The PDK used here is IHP SG13G2 with a modified .lib file: the timing, capacitance and power values were changed, while the .lef, .gds and wire RC files are unchanged. All results below are for the modified .lib, and differ from what the original PDK gives.

$ cat config.mk
export PLATFORM = ihp-sg13g2
export DESIGN_NAME = mbl_pkt_framer
export DESIGN_NICKNAME = d
export VERILOG_FILES = /design/src/rtl/mbl_pkt_framer.sv
export SDC_FILE = /design/constraint.sdc
export NUM_CORES = 1
export LEC_CHECK = 0
export BUFFER_PORTS_ARGS = -buffer_cell sg13g2_buf_2
export CELL_PAD_IN_SITES_DETAIL_PLACEMENT = 1
export CELL_PAD_IN_SITES_GLOBAL_PLACEMENT = 1
export CORE_MARGIN = 25
export CORE_UTILIZATION = 44
export DETAILED_ROUTE_END_ITERATION = 16
export HOLD_SLACK_MARGIN = 0.03
export LIB_FILES = /design/modified/sg13g2_stdcell_typ_1p20V_25C.lib
export PLACE_DENSITY_LB_ADDON = 0.08
export SYNTH_ARGS = -nofsm -noshare
export SYNTH_HDL_FRONTEND = slang
export SYNTH_SLANG_ARGS = --single-unit
$ cat constraint.sdc
create_clock -name i_clk -period 4 [get_ports i_clk]
set_clock_uncertainty 0.05 [all_clocks]
set_input_delay 0.2 -clock i_clk [delete_from_list [all_inputs] [get_ports i_clk]]
set_output_delay 0.2 -clock i_clk [all_outputs]
set_load 0.005 [all_outputs]
$ cat src/rtl/mbl_pkt_framer.sv
// Packet framer for the mbl link: slices a raw word stream into packets of
// pkt_len body words, optionally led by a {seq, len} header word.
module mbl_pkt_framer #(
    parameter int HDR_EN = 1
) (
    input  logic        i_clk,
    input  logic        i_rst_n,
    input  logic [7:0]  i_pkt_len,
    input  logic [31:0] i_in_data,
    input  logic        i_in_valid,
    output logic        o_in_ready,
    output logic [31:0] o_data,
    output logic        o_sof,
    output logic        o_eof,
    output logic        o_valid,
    input  logic        i_ready,
    output logic        o_busy
);

    localparam bit HAS_HDR = (HDR_EN != 0);

    typedef enum logic [1:0] {
        IDLE,
        HDR,
        BODY
    } state_t;

    state_t      r_state;
    logic [8:0]  r_len;
    logic [8:0]  r_cnt;
    logic [15:0] r_seq;
    logic [31:0] r_data;
    logic        r_sof;
    logic        r_eof;
    logic        r_valid;

    logic w_load_ok;
    logic w_accept;
    logic w_first;
    logic w_last;

    // The output register may take a new word when empty or being drained this cycle.
    assign w_load_ok = !r_valid || i_ready;
    assign w_accept  = i_in_valid && o_in_ready;
    assign w_first   = (r_cnt == 9'd0);
    assign w_last    = (r_cnt == (r_len - 9'd1));

    assign o_in_ready = (r_state == BODY) && w_load_ok;
    assign o_busy     = (r_state != IDLE);
    assign o_data     = r_data;
    assign o_sof      = r_sof;
    assign o_eof      = r_eof;
    assign o_valid    = r_valid;

    always_ff @(posedge i_clk) begin
        if (!i_rst_n) begin
            r_state <= IDLE;
            r_len   <= 9'd0;
            r_cnt   <= 9'd0;
            r_seq   <= 16'd0;
            r_data  <= 32'd0;
            r_sof   <= 1'b0;
            r_eof   <= 1'b0;
            r_valid <= 1'b0;
        end else begin
            // A completed transfer empties the register unless a load below refills it.
            if (r_valid && i_ready) begin
                r_valid <= 1'b0;
            end

            case (r_state)
                IDLE: begin
                    if (i_in_valid) begin
                        r_len   <= (i_pkt_len == 8'd0) ? 9'd256 : {1'b0, i_pkt_len};
                        r_cnt   <= 9'd0;
                        r_state <= HAS_HDR ? HDR : BODY;
                    end
                end

                HDR: begin
                    if (w_load_ok) begin
                        r_data  <= {r_seq, 7'd0, r_len};
                        r_sof   <= 1'b1;
                        r_eof   <= 1'b0;
                        r_valid <= 1'b1;
                        r_seq   <= r_seq + 16'd1;
                        r_state <= BODY;
                    end
                end

                BODY: begin
                    if (w_accept) begin
                        r_data  <= i_in_data;
                        r_sof   <= !HAS_HDR && w_first;
                        r_eof   <= w_last;
                        r_valid <= 1'b1;
                        r_cnt   <= r_cnt + 9'd1;
                        // Without a header the sequence number still advances once per packet.
                        if (!HAS_HDR && w_first) begin
                            r_seq <= r_seq + 16'd1;
                        end
                        if (w_last) begin
                            r_state <= IDLE;
                        end
                    end
                end

                default: r_state <= IDLE;
            endcase
        end
    end

endmodule

$ cat ihp-sg13g2_excerpts/config.mk
# Some lines of ihp-sg13g2/config.mk
# The design's config.mk overrides what is set with ?=.
export DONT_USE_CELLS += \
sg13g2_lgcp_1 \
sg13g2_sighold \
sg13g2_slgcp_1 \
sg13g2_dfrbp_2
export IO_PLACER_V ?= Metal2
export IO_PLACER_H ?= Metal3
export CORE_MARGIN ?= 17.5
export PLACE_DENSITY ?= 0.65
export MIN_ROUTING_LAYER    ?= Metal2
export MAX_ROUTING_LAYER    ?= Metal5
$ cat ihp-sg13g2_excerpts/tech.lef
# Some lines of ihp-sg13g2/lef/sg13g2_tech.lef
LAYER Metal1
  TYPE ROUTING ;
  DIRECTION HORIZONTAL ;
  PITCH 0.42 ;
  WIDTH 0.16 ;
END Metal1
LAYER Metal2
  TYPE ROUTING ;
  DIRECTION VERTICAL ;
  PITCH 0.48 ;
  WIDTH 0.20 ;
END Metal2
LAYER Metal3
  TYPE ROUTING ;
  DIRECTION HORIZONTAL ;
  PITCH 0.42 ;
  WIDTH 0.20 ;
END Metal3
LAYER Metal4
  TYPE ROUTING ;
  DIRECTION VERTICAL ;
  PITCH 0.48 ;
  WIDTH 0.20 ;
END Metal4
LAYER Metal5
  TYPE ROUTING ;
  DIRECTION HORIZONTAL ;
  PITCH 0.42 ;
  WIDTH 0.20 ;
END Metal5
# Some lines of ihp-sg13g2/lef/sg13g2_stdcell.lef
SITE CoreSite
  CLASS CORE ;
  SIZE 0.48 BY 3.78 ;
END CoreSite
$ cat ihp-sg13g2_excerpts/setRC.tcl
# Some lines of ihp-sg13g2/setRC.tcl
# kohm/um and pF/um, for estimates until the routed wires are extracted.
set_layer_rc -layer Metal2 -resistance 2.53519E-03 -capacitance 1.69121E-04
set_layer_rc -layer Metal3 -resistance 1.54329E-03 -capacitance 1.82832E-04
set_layer_rc -layer Metal4 -resistance 6.31424E-04 -capacitance 1.66454E-04
set_layer_rc -layer Metal5 -resistance 6.84051E-04 -capacitance 8.57431E-05
set_wire_rc -signal -resistance 2.07259E-03 -capacitance 1.73072E-04
set_wire_rc -clock -resistance 2.48603E-03 -capacitance 1.44812E-04
$ cat ihp-sg13g2_excerpts/modified/cells.lib
/* modified .lib (not the original values) */
/* Excerpt of the modified library that the flow read. It holds, for a selection of cell families,
   the type with the most total area after synthesis of the first run. Some cells of the worst setup
   path after layout of the first run are included. Delay tables are given for some arcs of that
   path, cut to the rows and columns near its slews and loads. Further tables are examples, with
   their first few index points only. Everything else is left out. */
/* /design/modified/sg13g2_stdcell_typ_1p20V_25C.lib (modified) */
library (sg13g2_stdcell_typ_1p20V_25C) {
  delay_model : table_lookup;
  capacitive_load_unit (1,pf);
  leakage_power_unit : "1pW";
  time_unit : "1ns";
  voltage_unit : "1V";
  nom_voltage : 1.2;
  power_lut_template (POWER_7x7ds1) {
    variable_1 : input_transition_time;
    variable_2 : total_output_net_capacitance;
  }
  lu_table_template (TIMING_DELAY_7x7ds1) {
    variable_1 : input_net_transition;
    variable_2 : total_output_net_capacitance;
  }
  power_lut_template (passive_POWER_7x1ds1) {
    variable_1 : input_transition_time;
  }
  cell (sg13g2_a21oi_1) {
    area : 9.072;
    cell_leakage_power : 104.174;
    pin (Y) {
      direction : "output";
      function : "!((A1*A2)+B1)";
      timing () {
        related_pin : "A2";
        timing_sense : negative_unate;
        timing_type : combinational;
        cell_rise (TIMING_DELAY_7x7ds1) {
          index_1 ("0.0186, 0.0966, 0.174");
          index_2 ("0.001, 0.0234");
          values ( \
            "0.0912095, 0.309509", \
            "0.137987, 0.364597", \
            "0.166226, 0.41081" \
          );
        }
      }
      internal_power () {
        related_pin : "B1";
        rise_power (POWER_7x7ds1) {
          index_1 ("0.0186, 0.0966");
          index_2 ("0.001, 0.0234");
          values ( \
            "0.0025355, 0.00304138", \
            "0.00246829, 0.00276001" \
          );
        }
      }
    }
    pin (A1) {
      direction : "input";
      capacitance : 0.00253169;
    }
    pin (A2) {
      direction : "input";
      capacitance : 0.00256157;
    }
    pin (B1) {
      direction : "input";
      capacitance : 0.00241776;
    }
  }
  cell (sg13g2_and2_1) {
    area : 9.072;
    cell_leakage_power : 185.774;
    pin (X) {
      direction : "output";
      function : "(A*B)";
      timing () {
        related_pin : "B";
        timing_sense : positive_unate;
        timing_type : combinational;
        cell_rise (TIMING_DELAY_7x7ds1) {
          index_1 ("0.0186, 0.0966, 0.174");
          index_2 ("0.001, 0.0234");
          values ( \
            "0.107005, 0.210958", \
            "0.153691, 0.258835", \
            "0.185519, 0.292472" \
          );
        }
      }
    }
    pin (A) {
      direction : "input";
      capacitance : 0.00216118;
    }
    pin (B) {
      direction : "input";
      capacitance : 0.0021557;
    }
  }
  cell (sg13g2_buf_1) {
    area : 7.2576;
    cell_leakage_power : 88.2536;
    pin (X) {
      direction : "output";
      function : "A";
      timing () {
        related_pin : "A";
        timing_sense : positive_unate;
        timing_type : combinational;
        cell_rise (TIMING_DELAY_7x7ds1) {
          index_1 ("0.0186, 0.0966, 0.174, 0.3294");
          index_2 ("0.001, 0.0234, 0.039");
          values ( \
            "0.0844915, 0.196036, 0.270115", \
            "0.141056, 0.253688, 0.327887", \
            "0.17644, 0.290324, 0.364383", \
            "0.225944, 0.344597, 0.418516" \
          );
        }
        cell_fall (TIMING_DELAY_7x7ds1) {
          index_1 ("0.0186, 0.0966");
          index_2 ("0.001, 0.0234, 0.039");
          values ( \
            "0.0895871, 0.183415, 0.242716", \
            "0.145318, 0.241631, 0.301044" \
          );
        }
      }
    }
    pin (A) {
      direction : "input";
      capacitance : 0.00203705;
    }
  }
  cell (sg13g2_dfrbpq_1) {
    area : 48.9888;
    cell_leakage_power : 714.722;
    pin (Q) {
      direction : "output";
      function : "IQ";
      timing () {
        related_pin : "CLK";
        timing_sense : non_unate;
        timing_type : rising_edge;
        cell_fall (TIMING_DELAY_7x7ds1) {
          index_1 ("0.0186, 0.0966, 0.174");
          index_2 ("0.001, 0.0234");
          values ( \
            "0.30857, 0.418236", \
            "0.383788, 0.493706", \
            "0.434354, 0.544214" \
          );
        }
      }
    }
    pin (CLK) {
      direction : "input";
      capacitance : 0.00265889;
      internal_power () {
        rise_power (passive_POWER_7x1ds1) {
          index_1 ("0.0186, 0.0966");
          values ( \
            "0.0144713, 0.0139653" \
          );
        }
      }
    }
    pin (D) {
      direction : "input";
      capacitance : 0.00136284;
    }
    pin (RESET_B) {
      direction : "input";
      capacitance : 0.00488319;
    }
    ff (IQ,IQN) {
      clear : "RESET_B'";
      clocked_on : "CLK";
      next_state : "D";
    }
  }
  cell (sg13g2_inv_1) {
    area : 5.4432;
    cell_leakage_power : 91.3546;
    pin (Y) {
      direction : "output";
      function : "!(A)";
      timing () {
        related_pin : "A";
        timing_sense : negative_unate;
        timing_type : combinational;
        cell_rise (TIMING_DELAY_7x7ds1) {
          index_1 ("0.0186, 0.0966");
          index_2 ("0.001, 0.0234");
          values ( \
            "0.0240607, 0.0993294", \
            "0.0466051, 0.149033" \
          );
        }
      }
    }
    pin (A) {
      direction : "input";
      capacitance : 0.00240866;
    }
  }
  cell (sg13g2_mux2_1) {
    area : 18.144;
    cell_leakage_power : 187.218;
    pin (X) {
      direction : "output";
      function : "(!S*A0)+(S*A1)";
      timing () {
        related_pin : "A0";
        timing_sense : positive_unate;
        timing_type : combinational;
        cell_rise (TIMING_DELAY_7x7ds1) {
          index_1 ("0.0186, 0.0966");
          index_2 ("0.001, 0.0234");
          values ( \
            "0.136084, 0.257728", \
            "0.197257, 0.319473" \
          );
        }
      }
      internal_power () {
        related_pin : "S";
        rise_power (POWER_7x7ds1) {
          index_1 ("0.0186, 0.0966");
          index_2 ("0.001, 0.0234, 0.039");
          values ( \
            "0.00644451, 0.00671473, 0.00673426", \
            "0.00637966, 0.00663618, 0.00667764" \
          );
        }
      }
    }
    pin (A0) {
      direction : "input";
      capacitance : 0.00239127;
    }
    pin (A1) {
      direction : "input";
      capacitance : 0.00248076;
    }
    pin (S) {
      direction : "input";
      capacitance : 0.00434327;
    }
  }
  cell (sg13g2_nand2_1) {
    area : 7.2576;
    cell_leakage_power : 73.121;
    pin (Y) {
      direction : "output";
      function : "!(A*B)";
      timing () {
        related_pin : "A";
        timing_sense : negative_unate;
        timing_type : combinational;
        cell_fall (TIMING_DELAY_7x7ds1) {
          index_1 ("0.174, 0.3294, 0.6408");
          index_2 ("0.001, 0.0234");
          values ( \
            "0.0749809, 0.229366", \
            "0.0950008, 0.293157", \
            "0.123391, 0.387286" \
          );
        }
      }
    }
    pin (A) {
      direction : "input";
      capacitance : 0.00297251;
    }
    pin (B) {
      direction : "input";
      capacitance : 0.00306746;
    }
  }
  cell (sg13g2_nor2_1) {
    area : 7.2576;
    cell_leakage_power : 115.264;
    pin (Y) {
      direction : "output";
      function : "!(A+B)";
    }
    pin (A) {
      direction : "input";
      capacitance : 0.00228051;
    }
    pin (B) {
      direction : "input";
      capacitance : 0.00218929;
    }
  }
  cell (sg13g2_nor2b_1) {
    area : 9.072;
    pin (Y) {
      direction : "output";
      function : "!(A+!B_N)";
      timing () {
        related_pin : "A";
        timing_sense : negative_unate;
        timing_type : combinational;
        cell_rise (TIMING_DELAY_7x7ds1) {
          index_1 ("0.0186, 0.0966, 0.174");
          index_2 ("0.001, 0.0234");
          values ( \
            "0.0430928, 0.205067", \
            "0.07107, 0.248099", \
            "0.0861519, 0.288898" \
          );
        }
      }
    }
    pin (A) {
      direction : "input";
      capacitance : 0.00219261;
    }
    pin (B_N) {
      direction : "input";
      capacitance : 0.00169945;
    }
  }
  cell (sg13g2_o21ai_1) {
    area : 9.072;
    cell_leakage_power : 135.505;
    pin (Y) {
      direction : "output";
      function : "!((A1+A2)*B1)";
      timing () {
        related_pin : "A1";
        timing_sense : negative_unate;
        timing_type : combinational;
        cell_rise (TIMING_DELAY_7x7ds1) {
          index_1 ("0.0186, 0.0966");
          index_2 ("0.001, 0.0234");
          values ( \
            "0.12633, 0.422655", \
            "0.180208, 0.4839" \
          );
        }
      }
    }
    pin (A1) {
      direction : "input";
      capacitance : 0.00300068;
    }
    pin (A2) {
      direction : "input";
      capacitance : 0.00297313;
    }
    pin (B1) {
      direction : "input";
      capacitance : 0.00285657;
    }
  }
  cell (sg13g2_or4_1) {
    area : 14.5152;
    cell_leakage_power : 181.199;
    pin (X) {
      direction : "output";
      function : "(A+B+C+D)";
      timing () {
        related_pin : "A";
        timing_sense : positive_unate;
        timing_type : combinational;
        cell_rise (TIMING_DELAY_7x7ds1) {
          index_1 ("0.0186, 0.0966, 0.174");
          index_2 ("0.001, 0.0234, 0.039");
          values ( \
            "0.0790335, 0.160513, 0.21221", \
            "0.129437, 0.210738, 0.262452", \
            "0.164267, 0.247013, 0.298538" \
          );
        }
      }
    }
    pin (A) {
      direction : "input";
      capacitance : 0.00287251;
    }
    pin (B) {
      direction : "input";
      capacitance : 0.00277184;
    }
    pin (C) {
      direction : "input";
      capacitance : 0.00273547;
    }
    pin (D) {
      direction : "input";
      capacitance : 0.00264434;
    }
  }
  cell (sg13g2_tiehi) {
    area : 7.2576;
    cell_leakage_power : 49.9368;
    pin (L_HI) {
      direction : "output";
      function : "1";
    }
  }
  cell (sg13g2_xor2_1) {
    area : 14.5152;
    cell_leakage_power : 223.629;
    pin (X) {
      direction : "output";
      function : "(A^B)";
      timing () {
        related_pin : "A";
        timing_sense : non_unate;
        timing_type : combinational;
        cell_rise (TIMING_DELAY_7x7ds1) {
          index_1 ("0.0186, 0.0966");
          index_2 ("0.001, 0.0234, 0.039");
          values ( \
            "0.107469, 0.348921, 0.51429", \
            "0.159831, 0.409494, 0.575401" \
          );
        }
      }
    }
    pin (A) {
      direction : "input";
      capacitance : 0.00494093;
    }
    pin (B) {
      direction : "input";
      capacitance : 0.00441662;
    }
  }
}
# results with the modified .lib
Word-level counts from Yosys, hierarchy flattened
Cells that the tools add are included. W data, S select, Z words.

Add/sub/neg operators: 3. Eq/ne operators: 7. Mux-type cells: 22. Reduce and logical (&&, ||, !) cells: 15.

Operators with widths (number): $mux W32 (2); $pmux W32 S2 (1); $mux W9 (3); $pmux W9 S2 (1); $add A16 B1 Y16 const B (1); $add A9 B1 Y9 const B (1); $eq A9 B9 Y1 (1); $sub A9 B1 Y9 const B (1); $logic_not A8 Y1 (1); $mux W2 (4); $ne A2 B2 Y1 const B (4); $mux W1 (7); $pmux W1 S2 (3); $pmux W2 S3 (1); $reduce_and A3 Y1 (2); $reduce_bool A2 Y1 (3); $reduce_and A2 Y1 (2); $reduce_and A4 Y1 (1); $logic_and A1 B1 Y1 (3); $eq A2 B1 Y1 const B (1); $eq A2 B2 Y1 const B (1); $logic_not A2 Y1 (1); $logic_not A1 Y1 (1); $logic_or A1 B1 Y1 (1).

Bits in registers: 71. Input bits: 44. Output and inout bits: 37. Logic and storage cells: 55.

Longest topological paths before layout
Gate-level depths: netlist of the first run.

Depth in word-level cells: 6. Mapped depth: 8. Gate-level depth less buffers: 5.

Worst setup path after synthesis of the first run
Ideal clock, no wire load.

Path type: register -> register. Start: register r_len[3]. End: register r_eof (netlist: o_eof). Library setup time: 0.244 ns. Arrival time: 1.595 ns. Required time: 3.706 ns. Slack: 2.111 ns. Cell stages (with the launch flop): 6. Buffers on the path: 0. Clock period less this slack: 1.889 ns. Cells stage by stage: dfrbpq_1 xnor2_1 mux2_1 o21ai_1 and4_1 a21o_1.

Cells in the longest elaborated chain, start to end: 4.

RTL lines: from (decl) (line 29) `logic [8:0] r_len;`; from (signal assigned) (line 74) `r_len <= (i_pkt_len == 8'd0) ? 9'd256 : {1'b0, i_pkt_len};`; $sub A9 B1 Y9 (line 46) `assign w_last = (r_cnt == (r_len - 9'd1));`; $eq A9 B9 Y1 (line 46); $mux W1 (line 92) `if (w_accept) begin`; $pmux W1 S2 (line 71) `case (r_state)`; to (signal assigned) (line 95) `r_eof <= w_last;`; to (decl) (line 34) `logic r_eof;`.

Every way passes these cells. The select of a mux whose other input is x is not followed. A chain may end at the register's enable or synchronous reset.

Final worst setup path of the first run
Start: register r_state[1]. End: register r_data[21] (netlist: o_data[21]).

Cells in the longest elaborated chain, start to end: 5. Elaborated cells between the ends (all ways): 9. Those cells by class: eq/ne (4); mux (1); reduce/logical (4).

RTL lines: from (decl) (line 28) `state_t r_state;`; from (signal assigned) (line 76) `r_state <= HAS_HDR ? HDR : BODY;`; $eq A2 B2 Y1 (line 48, 71); $logic_and A1 B1 Y1 (line 48) `assign o_in_ready = (r_state == BODY) && w_load_ok;`; $logic_and A1 B1 Y1 (line 44) `assign w_accept = i_in_valid && o_in_ready;`; $ne A2 B2 Y1 (no line); $reduce_and A3 Y1 (no line); to (signal assigned) (line 82) `r_data <= {r_seq, 7'd0, r_len};`; to (signal assigned) (line 93) `r_data <= i_in_data;`; to (decl) (line 32) `logic [31:0] r_data;`.

Several ways; a longest one is shown, not always the timed one.

Cells and area after synthesis of the first run, for the excerpt's cell types
Cells by type: dfrbpq_1 (number 71, area of all instances 3478.2 µm²); mux2_1 (number 28, area of all instances 508.0 µm²); a21oi_1 (number 48, area of all instances 435.5 µm²); nand2_1 (number 52, area of all instances 377.4 µm²); nor2_1 (number 33, area of all instances 239.5 µm²); xor2_1 (number 13, area of all instances 188.7 µm²); and2_1 (number 11, area of all instances 99.8 µm²); nor2b_1 (number 9, area of all instances 81.6 µm²); buf_1 (number 10, area of all instances 72.6 µm²); o21ai_1 (number 5, area of all instances 45.4 µm²); inv_1 (number 7, area of all instances 38.1 µm²); or4_1 (number 1, area of all instances 14.5 µm²); tiehi (number 1, area of all instances 7.3 µm²); types not in the excerpt (21) (number 119, area of all instances 1275.5 µm²); all cells (number 408, area of all instances 6862.0 µm²).

Cell delays on the worst setup path of the routed design of the first run
With extracted wires. A load is pins plus wire; the timer also models wire resistance, so a delay can differ from the table's value at that load.

Path type: register -> register. Launch clock arrival: 0.5868 ns.

Arc by arc: dfrbpq_1 (timing arc CLK -> Q, transitions rise -> fall, wire delay to the input 0.0000 ns, slew at the input 0.0639 ns, fanout 3, output load 0.0114 pF, cell delay 0.4032 ns, arrival at the output 0.9900 ns); buf_1 (timing arc A -> X, transitions fall -> fall, wire delay to the input 0.0001 ns, slew at the input 0.0869 ns, fanout 7, output load 0.0278 pF, cell delay 0.2510 ns, arrival at the output 1.2411 ns); nor2b_1 (timing arc A -> Y, transitions fall -> rise, wire delay to the input 0.0003 ns, slew at the input 0.1569 ns, fanout 2, output load 0.0111 pF, cell delay 0.1715 ns, arrival at the output 1.4129 ns); a21o_1 (timing arc B1 -> X, transitions rise -> rise, wire delay to the input 0.0001 ns, slew at the input 0.1528 ns, fanout 2, output load 0.0088 pF, cell delay 0.2101 ns, arrival at the output 1.6232 ns); and2_1 (timing arc B -> X, transitions rise -> rise, wire delay to the input 0.0001 ns, slew at the input 0.0875 ns, fanout 2, output load 0.0059 pF, cell delay 0.1712 ns, arrival at the output 1.7944 ns); buf_1 (timing arc A -> X, transitions rise -> rise, wire delay to the input 0.0000 ns, slew at the input 0.0606 ns, fanout 8, output load 0.0344 pF, cell delay 0.2792 ns, arrival at the output 2.0737 ns); buf_1 (timing arc A -> X, transitions rise -> rise, wire delay to the input 0.0008 ns, slew at the input 0.2480 ns, fanout 5, output load 0.0179 pF, cell delay 0.2875 ns, arrival at the output 2.3619 ns); buf_1 (timing arc A -> X, transitions rise -> rise, wire delay to the input 0.0002 ns, slew at the input 0.1425 ns, fanout 8, output load 0.0320 pF, cell delay 0.3158 ns, arrival at the output 2.6778 ns); nand2_1 (timing arc A -> Y, transitions rise -> fall, wire delay to the input 0.0004 ns, slew at the input 0.2316 ns, fanout 1, output load 0.0032 pF, cell delay 0.0990 ns, arrival at the output 2.7771 ns); a21oi_1 (timing arc A2 -> Y, transitions fall -> rise, wire delay to the input 0.0000 ns, slew at the input 0.0737 ns, fanout 1, output load 0.0042 pF, cell delay 0.1562 ns, arrival at the output 2.9334 ns).

Arrival time: 2.9334 ns. Required time: 4.2451 ns. Slack: 1.3117 ns.

# results with the modified .lib
==> results of run 1 <==
==> final timing paths <==
path                                         startpoint                      end  slack, ns  cells after the start
worst min-delay path                         i_in_valid  r_state[0]$_SDFFE_PN0P_       0.06                      4
worst max-delay path            r_state[1]$_SDFFE_PN0P_  o_data[21]$_SDFFE_PN0P_       1.31                      9
worst min register to register  o_data[23]$_SDFFE_PN0P_  o_data[23]$_SDFFE_PN0P_       0.52                      2
worst max register to register  r_state[1]$_SDFFE_PN0P_  o_data[21]$_SDFFE_PN0P_       1.31                      9
==> tightest hold or removal path: cells and delay by family <==
kind	cells	cell delay (ns)
AO/OA/AOI/OAI	1	0.10
AND/OR/NAND/NOR	2	0.21
buffers and inverters	1	0.13
==> final cells by class <==
cell class	count	area [sq um]	share of cell area, %
Timing Repair Buffer	124	1190	13.5
Clock inverter	9	49.0	0.556
Clock buffer	17	392	4.45
Inverter	7	38.1	0.432
Multi-Input combinational cell	309	3150	35.7
Sequential cell	71	3480	39.5
Tie cell	71	515	5.85
==> power by group through the flow <==
stage	Combinational (W)	Clock [W]	Sequential [W]
2_1_floorplan	0.0000812	0	0.00131
3_3_place_gp	0.000123	0	0.00131
3_5_place_dp	0.000126	0	0.00131
4_1_cts	0.000137	0.000540	0.00129
5_1_grt	0.000155	0.000575	0.00129
6_report	0.000137	0.000529	0.00129
==> stage by stage <==
| step | area, sq um | total power [W] | cells | worst slack, ns | util (%) |
|---|---|---|---|---|---|
| 3_3_place_gp | 8110 | 0.00144 | 566 | 1.57 | 53.9 |
| 4_1_cts | 8810 | 0.00197 | 608 | 1.33 | 58.6 |
| 2_1_floorplan | 7370 | 0.00139 | 478 | 2.11 | - |
| 5_1_grt | 8810 | 0.00202 | 608 | 1.06 | 58.6 |
| 3_5_place_dp | 8110 | 0.00144 | 566 | 1.37 | 53.9 |
| 6_report | 8810 | 0.00195 | 608 | 1.31 | 58.6 |
==> repair_timing <==
action | in CTS | in global routing
endpoints found under the setup margin | 0 | 0
hold buffers | 16 | 0
hold endpoints to repair | 25 | 0
==> kinds of logic after synthesis <==
kind of cell / synth area share, %
and+or+nand+nor: 25.5
DFF: 50.7
AOI/OAI and AO/OA: 7.96
muxes: 7.40
buffers and inverters: 3.31
xor gates and xnor gates: 5.08
other: 0.106
==> registers in the layout, indices dropped and copies added (netlist names) <==
| signal | count |
|---|---|
| o_valid | 1 |
| r_cnt | 9 |
| r_state | 2 |
| r_len | 9 |
| o_sof | 1 |
| r_seq | 16 |
| o_eof | 1 |
| o_data | 32 |
==> routing by layer <==
| layer | share of wire (%) | wire length (microns) |
|---|---|---|
| Metal3 | 42 | 6370 |
| Metal2 | 56 | 8490 |
| Metal5 | 0 | 0 |
| Metal4 | 1.6 | 235 |
==> Yosys cell counts, drive strengths merged <==
cell type / n / area share (%)
xor2: 13 / 2.7
and3: 4 / 0.74
buf: 20 / 2.7
nand2: 52 / 5.5
nor2b: 10 / 1.4
and4: 2 / 0.42
nand3: 25 / 3.3
or2: 1 / 0.13
nand2b: 29 / 3.9
a22oi: 1 / 0.16
nor4: 5 / 0.79
or4: 1 / 0.21
nand3b: 6 / 1.1
tiehi: 1 / 0.11
a221oi: 2 / 0.42
o21ai: 5 / 0.66
nand4: 8 / 1.3
dfrbpq: 71 / 51
a21oi: 48 / 6.3
and2: 11 / 1.5
nor3: 11 / 1.6
inv: 7 / 0.56
or3: 1 / 0.19
nor2: 33 / 3.5
xnor2: 11 / 2.3
a21o: 2 / 0.37
mux2: 28 / 7.4
==> results by group, run 1 <==
Synthesis
  – Number of synthesized register bits: 71
  – Synth Instances: 408
  – Synth cell types: 34
  – Cell Area, Synth: 6860 sq um
  – YS warnings: 1
  – Synth Area per Inst: 16.8 sq um
  – Register area share after synthesis: 50.7%

GRT
  – Busiest grt layer: Metal2
  – First-pass GRT wire length: 24.1 mm
  – GRT Resource Usage Total: 6.90%
  – Metal2 Use GR: 18.0%
  – GRT Metal4 Usage: 0%
  – Initial antenna violation count: 0
  – GR Layer Usage Metal3: 10.4%
  – Overflow after GRT: 0
  – Largest net degree at the start of global routing: 17
  – Number of global-route vias before repair: 3624

Critical path
  – CP Launch Type: flip-flop
  – Worst-path cell chain: buf_1 -> nor2b_1 -> a21o_1 -> and2_1 -> buf_1 -> buf_1 -> buf_1 -> nand2_1 -> a21oi_1
  – Worst Path Required: 4.25 ns
  – Worst EP arrival: 2.93 ns
  – Most Frequent Cell on Critical Path: buf_1
  – Crit. End Element: flip-flop
  – Crit path buffers/inverters: 4
  – Slowest-stage cell, CP: dfrbpq_1
  – CP max stage delay: 0.40 ns
  – Critical path class: reg -> reg
  – Family with the most delay on the worst path: buffers and inverters
  – Critical path peak fanout: 8

Timing
  – Final setup viols: 0
  – TNS Setup: 0 ns
  – Max-fanout violation count: 1
  – Min cycle time layout: 2.69 ns
  – Worst Tran Pin Value: 0.407 ns
  – Worst hold margin: 0.0561 ns
  – Final Max Slew Viols: 0
  – Crit share post-route: 67.2%
  – RSZ-0062 raised after global routing: no
  – Final hold violation count: 0
  – Fmax: 0.372 GHz
  – Normalized max-slew margin: 83.8%

Die
  – Core box area: 15000 sq um
  – N_taps: 0
  – DIE AREA: 30600 sq um
  – Initial Util: 45.6%
  – Die X: 175 microns
  – FP Rows: 32
  – I/O pin count: 81
  – Die Span Y: 175 microns

Pwr
  – Switching share of power: 14.1%
  – Power per cell area: 222 nW/um^2
  – Internal: 0.00168 W
  – Clock power share: 27.0%
  – Reg power frac: 66.0%
  – Worst vdd ir: 5090 uV
  – Gate power share: 7.0%
  – P_leak: 344 nW
  – Switching power: 0.000276 W

Clocking
  – Root Driver: buf_4
  – Clock latency on the worst-skew pair: 0.59 ns
  – Post-CTS Resized: 0
  – Post-CTS Setup Inserts: 0
  – CTS tree: built
  – Clock-pin transition on the worst setup and hold timing paths: 0.07 ns
  – CTS sink cnt: 71
  – TritonCTS Buffers: 17
  – Max Root-Sink Buffers: 2
  – Htree depth: 4

Finish
  – Commonest non-fill, non-tap cell in the layout: buf_2
  – Fillers: 1016
  – Commonest cells after routing, fill and taps aside: buf_2, dfrbpq_1, tiehi, nand2_1, a21oi_1
  – Layout area overhead: 28.4%
  – Share of cells above drive strength 1: 16.6%
  – # nets final: 645
  – Number of diodes: 0

Detailed routing
  – Total iterations of the first detailed-routing run: 4
  – Final ANT Viol Nets: 0
  – Via count: 3201
  – Number of vias per cell: 5.26
  – Starting DRT DRC Count: 170
  – WL final: 15.1 mm
  – Wirelength per Cell: 24.8 microns
  – DRC Markers: 0

Min path
  – Hold Crit Class: in -> reg

Run
  – Total of max-cap violations: 0

Placement
  – Hpwl dp: 11.9 mm
  – Routability Congestion: 0.515
  – IO buf count: 80

Status
  – Status: complete, but fails checks
  – Failing checks: max-fanout violations
Note: power is estimated with default switching activity, not from simulation.
==> run 2, diff against run 1 <==
==> constraint.sdc (replaced) <==
create_clock -name i_clk -period 2.7 [get_ports i_clk]
set_clock_uncertainty 0.05 [all_clocks]
set_input_delay 0.135 -clock i_clk [delete_from_list [all_inputs] [get_ports i_clk]]
set_output_delay 0.135 -clock i_clk [all_outputs]
set_load 0.005 [all_outputs]
# results with the modified .lib
==> results by group, run 2 (synthesized netlist as in run 1, its figures left out) <==
Status
  – Status: complete, but fails checks
  – Failing checks: max-fanout violations

Clocking
  – Clock latency on the worst-skew pair: 0.59 ns
  – CTS sink cnt: 71
  – TritonCTS Buffers: 17
  – Max Root-Sink Buffers: 2
  – Post-CTS Setup Inserts: 0
  – CTS tree: built
  – Clock-pin transition on the worst setup and hold timing paths: 0.07 ns
  – Root Driver: buf_4
  – Htree depth: 4

Die
  – FP Rows: 32
  – Core box area: 15000 sq um
  – N_taps: 0
  – I/O pin count: 81
  – Initial Util: 45.6%
  – DIE AREA: 30600 sq um
  – Die Span Y: 175 microns
  – Die X: 175 microns

GRT
  – Initial antenna violation count: 0
  – GRT Resource Usage Total: 7.18%
  – Overflow after GRT: 0
  – Largest net degree at the start of global routing: 17
  – Number of global-route vias before repair: 3782
  – First-pass GRT wire length: 25.2 mm

Min path
  – Hold path endpoint: o_data[16]$_SDFFE_PN0P_
  – Hold Crit Class: in -> reg
  – Critical hold path startpoint: i_in_data[16]
  – Worst Hold Path Cells: 4

Detailed routing
  – Metal3 wire len: 6.72 mm
  – Metal4 wire len: 105 microns
  – Final ANT Viol Nets: 0
  – Via count: 3374
  – Starting DRT DRC Count: 122
  – Number of vias per cell: 5.31
  – Wirelength per Cell: 24.9 microns
  – DRC Markers: 0
  – Metal2 WL: 8.98 mm
  – Total iterations of the first detailed-routing run: 4
  – WL final: 15.8 mm

Critical path
  – Slowest-stage cell, CP: dfrbpq_1
  – CP max stage delay: 0.49 ns
  – Crit path launch: r_state[0]$_SDFFE_PN0P_
  – R2R Path End: o_data[4]$_SDFFE_PN0P_
  – Worst-path cell chain: nor2b_1 -> a21o_1 -> and2_1 -> buf_8 -> buf_1 -> nand2_1 -> a21oi_1
  – CP Launch Type: flip-flop
  – Crit. End Element: flip-flop
  – Worst reg2reg path depth: 7
  – Worst EP arrival: 2.66 ns
  – Critical path peak fanout: 8
  – Critical path class: reg -> reg
  – Reg2Reg Setup Slack: 0.30 ns
  – Worst Path Required: 2.95 ns
  – Origin of the critical flop-to-flop path: r_state[0]$_SDFFE_PN0P_

Pwr
  – Worst vdd ir: 4210 uV
  – Power per cell area: 316 nW/um^2
  – P_leak: 324 nW

Finish
  – Area of the multi-input gates: 3150 sq um
  – Share of cells above drive strength 1: 17.0%
  – Fin cells: 635
  – Commonest non-fill, non-tap cell in the layout: buf_2
  – Commonest cells after routing, fill and taps aside: buf_2, dfrbpq_1, tiehi, nand2_1, a21oi_1
  – Number of diodes: 0
  – Fillers: 1006
  – Max FFs per register: 32
  – # nets final: 672
  – FF/Latch Area: 3480 sq um
  – Layout area overhead: 35.0%

Run
  – Total of max-cap violations: 0

Timing
  – Final Max Slew Viols: 0
  – Final setup viols: 0
  – Final hold violation count: 0
  – Worst Tran Pin Value: 0.391 ns
  – RSZ-0062 raised after global routing: no
  – Normalized max-slew margin: 84.4%
  – TNS Setup: 0 ns
  – Fmax: 0.416 GHz
  – Max-fanout violation count: 1
  – Crit share post-route: 89.1%
  – Min cycle time layout: 2.40 ns

Placement
  – Routability Congestion: 0.512
  – Hpwl dp: 12.0 mm
  – IO buf count: 80
  – Placed cell count: 571
-- run 2: cell types whose count changed in the layout (fill, tap and decap cells not counted) --
cell and delta:
buf_1 -2, dlygate4sd3_1 +22, buf_2 +4, buf_8 +3
-- run 2: metrics by stage --
| stage | power, W | util [%] | setup slack, ns | hold WS (ns) | area, sq um |
|---|---|---|---|---|---|
| after CTS | 0.00294 | 61.6 | 0.273 | 0.0313 | 9260 |
| final | 0.00293 | 61.6 | 0.295 | 0.0424 | 9260 |
| after global routing | 0.00303 | 61.6 | 0.0181 | 0.0366 | 9260 |
| after floorplan | 0.00206 | - | 0.811 | 0.238 | 7370 |
| after global placement | 0.00214 | 54.5 | 0.509 | 0.388 | 8200 |
| after detailed placement | 0.00215 | 54.5 | 0.359 | 0.403 | 8200 |
-- run 2: worst max-delay path, delay by kind of cell, from the launching register on --
family / cells / cell delay (ns)
AO/OA/AOI/OAI: 2 / 0.46
buffers and inverters: 2 / 0.49
flip-flops: 1 / 0.49
AND/OR/NAND/NOR: 3 / 0.63
-- run 2: where the power goes --
part | switching [W] | internal (W)
sequential | 0.0000170 | 0.00189
combinational | 0.000108 | 0.000130
clock | 0.000288 | 0.000493
total | 0.000413 | 0.00251
-- run 2: timing repair --
item | CTS | global route
resized for setup | 0 | 2
endpoints found under the hold margin | 45 | 0
endpoints found under the setup margin | 0 | 3
hold buffers | 38 | 0
-- run 2: final cells by class --
class | count | share of cell area, %
timing repair buffer | 151 | 17.7
tie | 71 | 5.56
clock buffer | 17 | 4.23
sequential | 71 | 37.5
multi-input combinational | 309 | 34.0
inverter | 7 | 0.411
clock inverter | 9 | 0.529
-- run 2: how the worst max path moves through the flow --
stage | end | slack, ns
after floorplan | o_eof$_SDFFE_PN0P_ | 0.81
after global placement | o_data[25]$_SDFFE_PN0P_ | 0.51
after detailed placement | o_data[25]$_SDFFE_PN0P_ | 0.36
after CTS | o_data[25]$_SDFFE_PN0P_ | 0.27
after global routing | o_data[4]$_SDFFE_PN0P_ | 0.02
final | o_data[4]$_SDFFE_PN0P_ | 0.30
-- run 2: metal layers --
layer | vias up | track usage (%) | share of wire (%)
Metal1 | 1825 | - | -
Metal2 | 1515 | 18.8 | 57
Metal4 | 0 | 0 | 0.66
Metal5 | - | 0 | 0
Metal3 | 34 | 10.8 | 43
